## src/rtl/alut_age_sched.sv

```systemverilog
// Aging sweep controller for the address lookup table: walks every entry via the
// age-side port, clears the valid bit of stale entries and counts how many it removed.
module alut_age_sched #(
  parameter int DW = 83,
  parameter int DD = 256,
  parameter int TW = 16
) (
  input  logic          pclk,
  input  logic          p_reset,
  input  logic          age_en,
  input  logic          sweep_start,
  input  logic [TW-1:0] cur_time,
  input  logic [TW-1:0] age_limit,
  input  logic [7:0]    mem_addr_add,
  input  logic          mem_write_add,
  input  logic [DW-1:0] mem_read_data_age,
  output logic [7:0]    mem_addr_age,
  output logic          mem_write_age,
  output logic [DW-1:0] mem_write_data_age,
  output logic          sweep_busy,
  output logic          sweep_done,
  output logic [8:0]    aged_count
);

  typedef enum logic [1:0] {S_IDLE, S_RD, S_CHK, S_WR} state_t;

  localparam logic [7:0] LAST = 8'(DD - 1);

  state_t        state, state_nx;
  logic [7:0]    idx;
  logic          coll_rd;
  logic          hit, stale;
  logic          start, latch, commit, advance, abort, finish;
  logic [TW-1:0] stamp, age;

  // The index register doubles as the registered age-side address.
  assign mem_addr_age = idx;

  always_comb begin
    state_nx      = state;
    start         = 1'b0;
    latch         = 1'b0;
    commit        = 1'b0;
    advance       = 1'b0;
    abort         = 1'b0;
    finish        = 1'b0;
    hit           = mem_write_add && (mem_addr_add == idx);
    stamp         = mem_read_data_age[DW-2 -: TW];
    age           = cur_time - stamp;
    stale         = mem_read_data_age[DW-1] && (age > age_limit);
    mem_write_age = (state == S_WR) && !hit && !p_reset;

    case (state)
      S_IDLE: begin
        if (sweep_start && age_en && !sweep_done) begin
          start    = 1'b1;
          state_nx = S_RD;
        end
      end
      S_RD: state_nx = S_CHK;
      S_CHK: begin
        if (coll_rd || hit) begin
          state_nx = S_RD;
        end else if (stale) begin
          latch    = 1'b1;
          state_nx = S_WR;
        end else begin
          advance  = 1'b1;
        end
      end
      S_WR: begin
        if (hit) begin
          state_nx = S_RD;
        end else begin
          commit   = 1'b1;
          advance  = 1'b1;
        end
      end
      default: state_nx = S_IDLE;
    endcase

    // A committed write in WR finishes before an age_en abort takes effect.
    if (advance) begin
      if (!age_en) begin
        abort    = 1'b1;
        state_nx = S_IDLE;
      end else if (idx == LAST) begin
        finish   = 1'b1;
        state_nx = S_IDLE;
      end else begin
        state_nx = S_RD;
      end
    end
  end

  always_ff @(posedge pclk) begin
    if (p_reset) begin
      state              <= S_IDLE;
      idx                <= '0;
      coll_rd            <= 1'b0;
      mem_write_data_age <= '0;
      sweep_busy         <= 1'b0;
      sweep_done         <= 1'b0;
      aged_count         <= '0;
    end else begin
      state      <= state_nx;
      coll_rd    <= (state == S_RD) && hit;
      sweep_done <= finish;
      if (start) begin
        idx        <= '0;
        aged_count <= '0;
        sweep_busy <= 1'b1;
      end
      if (finish || abort)
        sweep_busy <= 1'b0;
      if (advance && !abort && !finish)
        idx <= idx + 8'd1;
      if (commit)
        aged_count <= aged_count + 9'd1;
      if (latch)
        mem_write_data_age <= {1'b0, mem_read_data_age[DW-2:0]};
    end
  end

endmodule

```

## config.mk

```make
export PLATFORM = asap7
export DESIGN_NAME = alut_age_sched
export DESIGN_NICKNAME = d
export VERILOG_FILES = /design/src/rtl/alut_age_sched.sv
export SDC_FILE = /design/constraint.sdc
export NUM_CORES = 1
export LEC_CHECK = 0
export BUFFER_PORTS_ARGS = -buffer_cell BUFx4_ASAP7_75t_R
export CAP_MARGIN = 15
export CORE_MARGIN = 1
export CORE_UTILIZATION = 50
export CORNER = TC
export DETAILED_ROUTE_END_ITERATION = 8
export PLACE_DENSITY = 0.79
export SLEW_MARGIN = 10
export SYNTH_ARGS = -nofsm -noshare
export SYNTH_HDL_FRONTEND = slang
export SYNTH_SLANG_ARGS = --single-unit
```

## constraint.sdc

```tcl
# times in ps, capacitances in fF
create_clock -name pclk -period 590 [get_ports pclk]
set_input_delay 118 -clock pclk [delete_from_list [all_inputs] [get_ports pclk]]
set_output_delay 118 -clock pclk [all_outputs]
set_load 2 [all_outputs]
```

-- After elaboration in Yosys (flattened, before gate mapping)
Cells that the tools add are included.
- register bits: 104
- bits of input ports: 128
- output and inout port bits: 103
- word-level logic and storage cells: 67
- add/sub/neg operators: 3
- magnitude comparators: 1
- eq/ne operators: 8
- mux-type cells: 27
- reduce and logical (&&, ||, !) cells: 21
- operators with widths (kind ; count):
    $mux 9 ; 2
    $gt 16x16->1 ; 1
    $mux 1 ; 16
    $mux 8 ; 2
    $sub 16x16->16 ; 1
    $mux 2 ; 5
    $add 9x1->9 const B ; 1
    $logic_and 1x1->1 ; 9
    $add 8x1->8 const B ; 1
    $eq 8x8->1 ; 1
    $eq 8x8->1 const B ; 1
    $pmux 2 s4 ; 1
    $ne 3x3->1 const B ; 2
    $logic_not 1->1 ; 5
    $eq 2x2->1 const B ; 2
    $ne 4x4->1 const B ; 1
    $reduce_bool 2->1 ; 2
    $reduce_and 3->1 ; 1
    $eq 2x1->1 const B ; 1
    $logic_not 2->1 ; 1
    $logic_or 1x1->1 ; 2
    $pmux 1 s2 ; 1
    $reduce_or 2->1 ; 1

-- Longest topological paths before layout
Gate-level depths: netlist of the first run.
- depth in word-level cells: 11
- gate-level depth with buffers: 16

-- Worst setup path after synthesis of the first run
OpenSTA, ideal clock, no wires.
- path type: input to register
- start point: input port cur_time[0]
- end point: register mem_write_data_age[25]
- data arrival time: 546.9 ps
- slack: 23.0 ps
- cell stages on the path: 16
- buffers on the path: 2
- path through: INVx1 -> AND2x2 -> FAx1 -> MAJx2 -> OA211x2 -> OR2x2 -> AO221x1 -> XOR2x2 -> AO221x1 -> OR4x1 -> OA31x2 -> AO211x2 -> BUFx12f -> BUFx12f -> NAND2x1 -> OA211x2
- longest elaborated chain between the ends: 6
- ends and longest elaborated chain (item ; RTL line ; source):
    start: declaration ; 12 ; input logic [TW-1:0] cur_time,
    $sub 16x16->16 ; 49 ; age = cur_time - stamp;
    $gt 16x16->1 ; 50 ; stale = mem_read_data_age[DW-1] && (age > age_limit);
    $logic_and 1x1->1 ; 50 ;
    $mux 1 ; 64 ; end else if (stale) begin
    $mux 1 ; 62 ; if (coll_rd || hit) begin
    $mux 1 ; 53 ; case (state)
    end signal: assignment ; 121 ; mem_write_data_age <= {1'b0, mem_read_data_age[DW-2:0]};
    end: declaration ; 19 ; output logic [DW-1:0] mem_write_data_age,
No other way between the ends.
A chain may end at the register's enable or synchronous reset.

-- Worst setup path after layout of the first run
- start point: input port cur_time[0]
- end point: register mem_write_data_age[65]
The elaborated chain is that of the path after synthesis.

==> impl_metrics.ini, run 1 <==
[routing]
vias = 7593
drtIter0Drc = 135
drc = 0
wl_per_cell_um = 1.89
ant_nets = 0
drt-vias-per-instance = 6.76
drtPass1Iterations = 4
wirelength_um = 2130

[global_route]
first_global_vias = 7123
grt.total_usage_pct = 10.1
grt_pass1_wl_um = 3310
grt_overflow = 0
grt_max_degree = 64

[cts]
clk_pin_slew_worst_paths_ps = 33
postCtsSetupBuffers = 0
clkLatencyLatePin_ps = 70
clock_sinks = 104
cts_buffer_depth = 2
cts_resized = 0
clock-root-buffer = BUFx4
tritoncts = done
cts-buffers-inserted = 9
h-tree-depth = 3
postCtsHoldBufs = 0

[timing]
max_freq_ghz = 1.84
hold_ws_ps = 63.1
tightestPinTransition_ps = 217
fin_skew_ps = 7.40
post-route-min-period_ps = 545
hold_violations = 0
period_share_pct = 92.4
tns_ps = 0
finalSetupViolCount = 0
rsz0062_at_grt = false
layout_setup_ws_ps = 45.1
drv_slew = 0
relSlewSlack_pct = 32.1

[die]
core_area_um2 = 186
fp.dieH_um = 15.8
die_w_um = 15.8
die_area_um2 = 250
num_rows = 50
io_pins = 231
initial_core_util_pct = 51.3

[yosys]
yosys-top-cells-count = 132 x INVx1, 116 x NAND2x1, 104 x DFFHQNx1
yosysMostFrequentCell = INVx1
netlist_instances = 764
synthArstFlopShare_pct = 0
seq_area_frac_synth_pct = 31.8
synth_seq_cells = 104
synth_flop_cell = DFFHQNx1
synth.avg_cell_area_um2 = 0.125
synthTopCellsByArea = DFFHQNx1 32%, OA211x2 12%, NAND2x1 11%
synth_fp_nets = 893
netlist.area_leader.share_pct = 31.8
synthDistinctLibCells = 44
mappedNetlistArea_um2 = 95.4
yosys_warnings = 1
synth_area_leader_cell = DFFHQNx1

[finish]
area_growth_pct = 29.9
num-fill-cells = 1040
nets = 1147
regArea_um2 = 30.3
n_antenna_cell = 0
multi_input_area_um2 = 54.5
layout.cells.non_filler = 1123
layout-drive-gt1-share_pct = 51.5
fin_area_um2 = 124

[setup_path]
cp_max_fo = 31
cp_num_buf_inv = 3
arrival_ps = 600
cpLargestDelayFamily = compound AO/OA/AOI/OAI gates
critPathRequiredTime_ps = 645
cpMaxStageDelayCell = OR4x1
crit_path_max_incr_delay_ps = 40
path_cells = BUFx4 > INVx1 > AND2x2 > FAx1 > MAJx2 > OA211x2 > OR2x2 > AO221x1 > XOR2x2 > AO221x1 > OR4x1 > OA31x2 > AO211x2 > BUFx10 > NAND2x1 > OA211x2
end_kind = register
cp-start-kind = primary input
worst-setup-path-type = primary input to register

[power_and_ir_drop]
power_density_nw_per_um2 = 4090
p_leak_uw = 0.127
vdd_drop_max_mv = 1.97

[placed_design]
globalplace.congestion = 0.578
place_area_um2 = 122
placement.io_buffers = 229
placed_cells = 1107
hpwl_um = 1730
post-place-ws_ps = -25.9

[job]
cap_violations = 0

[hold_path]
min_path_type = register to register

[outcome]
outcome = completed
==> registers in the layout, indices dropped and copies added (netlist names) <==
name                cells
sweep_done              1
aged_count              9
state                   2
mem_addr_age            8
coll_rd                 1
sweep_busy              1
mem_write_data_age     82
==> path summary, 6_finish.rpt <==
kind	from	to	slack [ps]	cells after the start
worst max-delay path	cur_time[0]	mem_write_data_age[65]	45	16
worst min-delay path	sweep_busy	sweep_busy	63	1
worst max register to register	mem_addr_age[1]	mem_write_data_age[65]	161	12
worst min register to register	sweep_busy	sweep_busy	63	1
==> area by class of cell <==
type                            instances  share of cell area (%)
Multi-Input combinational cell        491                    43.9
Sequential cell                       104                    24.5
Timing Repair Buffer                  277                    22.8
Inverter                              134                    4.76
Tap cell                              100                    2.35
Clock inverter                          6                   0.917
Clock buffer                           10                   0.800
Tie cell                                1                  0.0353
==> cell usage in the layout (no fill, tap or decap), drive strengths merged, types with 16 or more instances in the layout <==
master and n:
AND2 26, AND4 17, AO21 17, BUF 287, DFFHQN 104, INV 138, NAND2 116, OA21 20
OA211 100, OR2 26, OR3 16, XNOR2 25
==> cells by family after synthesis <==
group,after synthesis,synth area share (%)
fa+ha+maj,5,0.764
xor+xnor,36,6.05
compound gates,203,26.5
simple gates,247,23.7
other cells,1,0.0458
flops,104,31.8
buf+inv,168,11.1
==> per-stage QoR <==
| stage | utilization, % | power (µW) |
|---|---|---|
| global route | 66.7 | 521 |
| detailed placement | 65.6 | 398 |
| floorplan | - | 342 |
| CTS | 66.7 | 508 |
| global placement | 65.6 | 396 |
| finish | 66.7 | 507 |
==> worst register-to-register path: cells and delay by family (launching register included) <==
kind / cells / stage delay [ps]
AND/OR/NAND/NOR: 6 / 159
AO/OA/AOI/OAI: 3 / 113
buffers and inverters: 3 / 83
flip-flops: 1 / 70
==> report_power, final <==
| part | internal [µW] | total, µW | leakage [µW] | switching [µW] |
|---|---|---|---|---|
| Clock | 37.9 | 119 | 0.00214 | 81.2 |
| Sequential | 220 | 225 | 0.0228 | 5.73 |
| Combinational | 93.4 | 162 | 0.102 | 68.9 |
==> metal layers <==
metal  GRT usage [%]  vias up  wire length (µm)
M1                 -     3110                 -
M2              22.0     3915               791
M3              19.1      436               936
M4              4.48      130               255
M5              3.97        2               141
M6                 0        0                 0
M7                 0        -                 0
Power figures use the tool's default switching activity.
==> run 2, diff against run 1 <==
--- a/config.mk
+++ b/config.mk
@@ -5,13 +5,14 @@
 export SDC_FILE = /design/constraint.sdc
 export NUM_CORES = 1
 export LEC_CHECK = 0
+export ABC_AREA = 1
 export BUFFER_PORTS_ARGS = -buffer_cell BUFx4_ASAP7_75t_R
 export CAP_MARGIN = 15
 export CORE_MARGIN = 1
 export CORE_UTILIZATION = 50
 export CORNER = TC
 export DETAILED_ROUTE_END_ITERATION = 8
-export PLACE_DENSITY = 0.79
+export PLACE_DENSITY = 0.78
 export SLEW_MARGIN = 10
 export SYNTH_ARGS = -nofsm -noshare
 export SYNTH_HDL_FRONTEND = slang
==> impl_metrics.ini, run 2 <==
[placed_design]
hpwl_um = 1830
placement.io_buffers = 229
globalplace.congestion = 0.554

[cts]
cts-buffers-inserted = 9
h-tree-depth = 3
postCtsHoldBufs = 0
cts_buffer_depth = 2
postCtsSetupBuffers = 0
clk_pin_slew_worst_paths_ps = 34
clkLatencyLatePin_ps = 70
clock_sinks = 104
tritoncts = done
cts_resized = 0
clock-root-buffer = BUFx4

[yosys]
yosysMostFrequentCell = INVx1
netlist_instances = 860
seq_area_frac_synth_pct = 29.5
netlist.area_leader.share_pct = 29.5
yosys-top-cells-count = 168 x INVx1, 146 x AOI21x1, 104 x DFFHQNx1
synth_flop_cell = DFFHQNx1
synth_seq_cells = 104
synth_fp_nets = 989
synth.avg_cell_area_um2 = 0.120
synthTopCellsByArea = DFFHQNx1 29%, AOI21x1 17%, OAI21x1 11%
synthDistinctLibCells = 39
synth_area_leader_cell = DFFHQNx1
mappedNetlistArea_um2 = 103
synthArstFlopShare_pct = 0
yosys_warnings = 1

[timing]
drv_slew = 0
hold_violations = 0
max_freq_ghz = 1.96
tns_ps = 0
fin_skew_ps = 7.13
finalSetupViolCount = 0
hold_ws_ps = 51.4
post-route-min-period_ps = 511
relSlewSlack_pct = 43.2
tightestPinTransition_ps = 182
rsz0062_at_grt = false
period_share_pct = 86.6

[setup_path]
reg2regPathDepth = 11
cp_max_fo = 41
critPathRequiredTime_ps = 642
r2r_end = mem_write_data_age[30]
endpoint = mem_write_data_age[30]
crit_path_start = mem_read_data_age[66]
worst-setup-path-type = primary input to register
r2r_setup_slack_ps = 169
r2r_start = mem_addr_age[4]
arrival_ps = 563
end_kind = register
cp-start-kind = primary input

[finish]
n_antenna_cell = 0
mostFrequentLayoutCells = 238 x BUFx4, 167 x INVx1, 146 x AOI21x1, 104 x DFFHQNx1, 97 x OAI21x1
num-fill-cells = 1147
regMostFlops = mem_write_data_age
nets = 1208
final_common_cell = BUFx4
layout-drive-gt1-share_pct = 31.6
area_growth_pct = 25.9
largest_reg_flops = 82

[global_route]
grt_overflow = 0
first_global_vias = 7256
grt_pass1_wl_um = 3460
grt_max_degree = 53
grt.total_usage_pct = 9.94

[routing]
drtPass1Iterations = 4
drtIter0Drc = 83
wirelength_um = 2150
routed-wl-m3_um = 957
vias = 7572
m4_length_um = 261
wl_per_cell_um = 1.81
drt-vias-per-instance = 6.37
drc = 0
ant_nets = 0
m2Wirelength_um = 851

[die]
initial_core_util_pct = 51.2
num_rows = 52
die_w_um = 16.3
fp.dieH_um = 16.3
io_pins = 231
die_area_um2 = 267
core_area_um2 = 201

[power_and_ir_drop]
pwr-share-clk_pct = 24.5
power.switching_uw = 205
p_leak_uw = 0.121
seq_power_share_pct = 40.8
swShare_pct = 35.5
vdd_drop_max_mv = 1.55
internal_power_uw = 371
combPwrFrac_pct = 34.8
power_density_nw_per_um2 = 4450

[outcome]
outcome = completed

[hold_path]
min_path_type = register to register

[job]
cap_violations = 0
## run 2: cell families after synthesis
kind of cell / after synthesis / share of synthesized area [%]
buffers and inverters: 209 / 11.6
xor gates and xnor gates: 43 / 6.73
other: 1 / 0.0425
AOI/OAI and AO/OA: 293 / 32.6
adders and majority gates: 1 / 0.198
DFF: 104 / 29.5
and+or+nand+nor: 209 / 19.3
## run 2: area by class of cell
| class | instances | area [µm²] | share of cell area [%] |
|---|---|---|---|
| flip-flops and latches | 104 | 30.3 | 23.4 |
| well taps | 104 | 3.03 | 2.34 |
| clock inverters | 6 | 1.46 | 1.13 |
| inverters | 177 | 7.95 | 6.14 |
| tie cells | 1 | 0.0437 | 0.0338 |
| multi-input cells | 546 | 60.6 | 46.8 |
| clock buffers | 10 | 1.36 | 1.05 |
| repair buffers | 240 | 24.7 | 19.1 |
## run 2: how the worst min path moves through the flow
| stage | start | to | slack [ps] | cells after the start |
|---|---|---|---|---|
| 2_1_floorplan | mem_write_data_age[54] | mem_write_data_age[54] | 51 | 1 |
| 3_3_place_gp | mem_write_data_age[55] | mem_write_data_age[55] | 53 | 1 |
| 3_5_place_dp | mem_write_data_age[48] | mem_write_data_age[48] | 53 | 1 |
| 4_1_cts | mem_write_data_age[15] | mem_write_data_age[15] | 52 | 1 |
| 5_1_grt | mem_write_data_age[20] | mem_write_data_age[20] | 53 | 1 |
| 6_report | mem_write_data_age[55] | mem_write_data_age[55] | 51 | 1 |
## run 2: worst max-delay path, cell delays in order
cell,delay [ps]
BUFx4,24
INVx1,18
NOR2x2,16
FAx1,28
BUFx3,32
NAND2x1,12
AOI21x1,19
NAND2x1,18
NAND2x1,20
NAND2x1,14
AOI21x1,17
NOR2x1,18
NAND2x1,21
NOR2x1,16
NAND3x1,19
NAND2x1,16
AND3x4,29
INVx5,11
BUFx10,28
OAI21x1,21
AOI21x1,17
## run 2: layer usage
metal  GRT usage (%)  up-vias  part of all wire (%)
M7                 0        -                     0
M3              18.7      386                    45
M6                 0        0                     0
M4              4.11       89                    12
M1                 -     3157                     -
M2              23.5     3938                    40
M5              2.29        2                   3.7
## run 2: power groups by stage
stage | sequential [µW] | clock [µW] | combinational, µW
CTS | 235 | 144 | 201
global route | 236 | 150 | 210
finish | 235 | 141 | 200
detailed placement | 245 | 0 | 201
global placement | 245 | 0 | 200
floorplan | 243 | 0 | 146
## run 2: metrics by stage
stage                     area (µm²)  power [µW]  utilization, %  instances  setup WS, ps
after floorplan                  103         390               -        860          35.6
final                            129         576            64.4       1188          79.1
after CTS                        129         580            64.4       1188          94.1
after detailed placement         127         446            63.0       1172          18.6
after global placement           127         444            63.0       1172          21.6
after global routing             129         596            64.4       1188          71.1
==> run 3, diff against run 2 <==
--- a/config.mk
+++ b/config.mk
@@ -5,14 +5,14 @@
 export SDC_FILE = /design/constraint.sdc
 export NUM_CORES = 1
 export LEC_CHECK = 0
-export ABC_AREA = 1
 export BUFFER_PORTS_ARGS = -buffer_cell BUFx4_ASAP7_75t_R
 export CAP_MARGIN = 15
 export CORE_MARGIN = 1
 export CORE_UTILIZATION = 50
 export CORNER = TC
 export DETAILED_ROUTE_END_ITERATION = 8
-export PLACE_DENSITY = 0.78
+export GPL_TIMING_DRIVEN = 0
+export PLACE_DENSITY = 0.82
 export SLEW_MARGIN = 10
 export SYNTH_ARGS = -nofsm -noshare
 export SYNTH_HDL_FRONTEND = slang
==> impl_metrics.ini, run 3 (synthesized netlist as in run 1, its figures left out) <==
[timing]
post-route-min-period_ps = 553
finalSetupViolCount = 0
max_freq_ghz = 1.81
tightestPinTransition_ps = 75.9
relSlewSlack_pct = 76.3
fin_skew_ps = 4.92
drv_slew = 0
period_share_pct = 93.8
tns_ps = 0
rsz0062_at_grt = false
hold_violations = 0

[power_and_ir_drop]
seq_power_share_pct = 42.9
vdd_drop_max_mv = 1.59
power_uw = 526
internal_power_uw = 375
swShare_pct = 28.8
p_leak_uw = 0.131
pwr-share-clk_pct = 27.5
power.switching_uw = 151
combPwrFrac_pct = 29.7
power_density_nw_per_um2 = 4240

[die]
die_w_um = 15.8
core_area_um2 = 186
die_area_um2 = 250
io_pins = 231
num_rows = 50
initial_core_util_pct = 51.3
fp.dieH_um = 15.8

[setup_path]
end_kind = register
critPathRequiredTime_ps = 645
cpMaxStageDelayCell = OR4x1
cp-start-kind = primary input
cpLargestDelayFamily = compound AO/OA/AOI/OAI gates
crit_path_max_incr_delay_ps = 41
path_cells = BUFx4 > INVx1 > AND2x2 > FAx1 > MAJx2 > OA211x2 > OR2x2 > AO221x1 > XOR2x2 > AO221x1 > OR4x1 > OA31x2 > AO211x2 > BUFx12f > BUFx12f > NAND2x1 > OA211x2
arrival_ps = 608
cp_max_fo = 10
cp_num_buf_inv = 4
worst-setup-path-type = primary input to register

[placed_design]
globalplace.congestion = 0.574
placement.io_buffers = 229
hpwl_um = 1780

[cts]
h-tree-depth = 3
cts_buffer_depth = 2
cts-buffers-inserted = 9
tritoncts = done
clkLatencyLatePin_ps = 69
postCtsSetupBuffers = 0
clock_sinks = 104
clock-root-buffer = BUFx4
clk_pin_slew_worst_paths_ps = 32
postCtsHoldBufs = 0
cts_resized = 0

[routing]
vias = 7630
drt-vias-per-instance = 6.89
wl_per_cell_um = 1.97
ant_nets = 0
drtPass1Iterations = 4
wirelength_um = 2180
drtIter0Drc = 209
drc = 0

[finish]
mostFrequentLayoutCells = 238 x BUFx4, 132 x INVx1, 116 x NAND2x1, 104 x DFFHQNx1, 100 x OA211x2
n_antenna_cell = 0
nets = 1133
regMostFlops = mem_write_data_age
layout-drive-gt1-share_pct = 50.7
area_growth_pct = 30.1
fin_util_pct = 66.8
largest_reg_flops = 82
final_common_cell = BUFx4

[outcome]
outcome = completed

[job]
cap_violations = 0

[hold_path]
min_path_type = register to register

[global_route]
grt_overflow = 0
first_global_vias = 7239
grt.total_usage_pct = 10.6
grt_pass1_wl_um = 3430
grt_max_degree = 19
==> run 3: changes by cell type in the layout (fill, tap and decap cells not counted), sizes merged, moves of 19 or more <==
cell   before  now
AOI21     146   15
BUF       250  274
INV       180  137
NAND2      77  116
NOR2       79   15
OA211       4  100
OAI21      97    3
OR2         1   26
XOR2       30   11
==> run 3: area by class of cell <==
cell class	instances	area, µm²
clock buffers	11	1.79
repair buffers	229	23.4
inverters	134	5.89
flip-flops and latches	104	30.3
clock inverters	4	0.685
plain buffers	34	4.71
multi-input cells	491	54.5
tie cells	1	0.0437
well taps	100	2.92
fillers	1024	61.7
==> run 3: final timing paths <==
kind	endpoint	slack (ps)	depth (start not counted)	start
setup / recovery	mem_write_data_age[70]	37	17	cur_time[0]
hold / removal	sweep_busy	63	1	sweep_busy
hold reg to reg	sweep_busy	63	1	sweep_busy
setup reg to reg	mem_addr_age[5]	162	10	mem_addr_age[1]
==> run 3: stage by stage <==
step	area [µm²]	hold slack [ps]	instances	worst slack (ps)
after CTS	124	62.4	1108	45.9
after global placement	122	60.5	1093	-28.2
final	124	62.7	1108	36.8
after detailed placement	122	63.4	1093	-31.5
after floorplan	95.4	57.8	764	23.0
after global routing	124	60.7	1108	29.2
==> run 3: power by group through the flow <==
stage               Sequential, µW  Clock, µW  Combinational, µW
detailed placement             235          0                156
finish                         225        145                156
global placement               235          0                155
CTS                            225        146                157
global route                   226        152                163
floorplan                      234          0                108
==> run 3: per-layer routing <==
metal | vias to the layer above | track usage [%] | routed length (µm)
M4 | 126 | 5.25 | 283
M6 | 0 | 0 | 0
M5 | 0 | 3.98 | 133
M2 | 3958 | 22.8 | 791
M1 | 3081 | - | -
M7 | - | 0 | 0
M3 | 465 | 19.9 | 974
==> run 3: worst reg2reg max path, delay by kind of cell, from the launching register on <==
family	cells	stage delay, ps
AND/OR/NAND/NOR	5	169
AO/OA/AOI/OAI	3	96
buffers and inverters	2	85
flip-flops	1	70
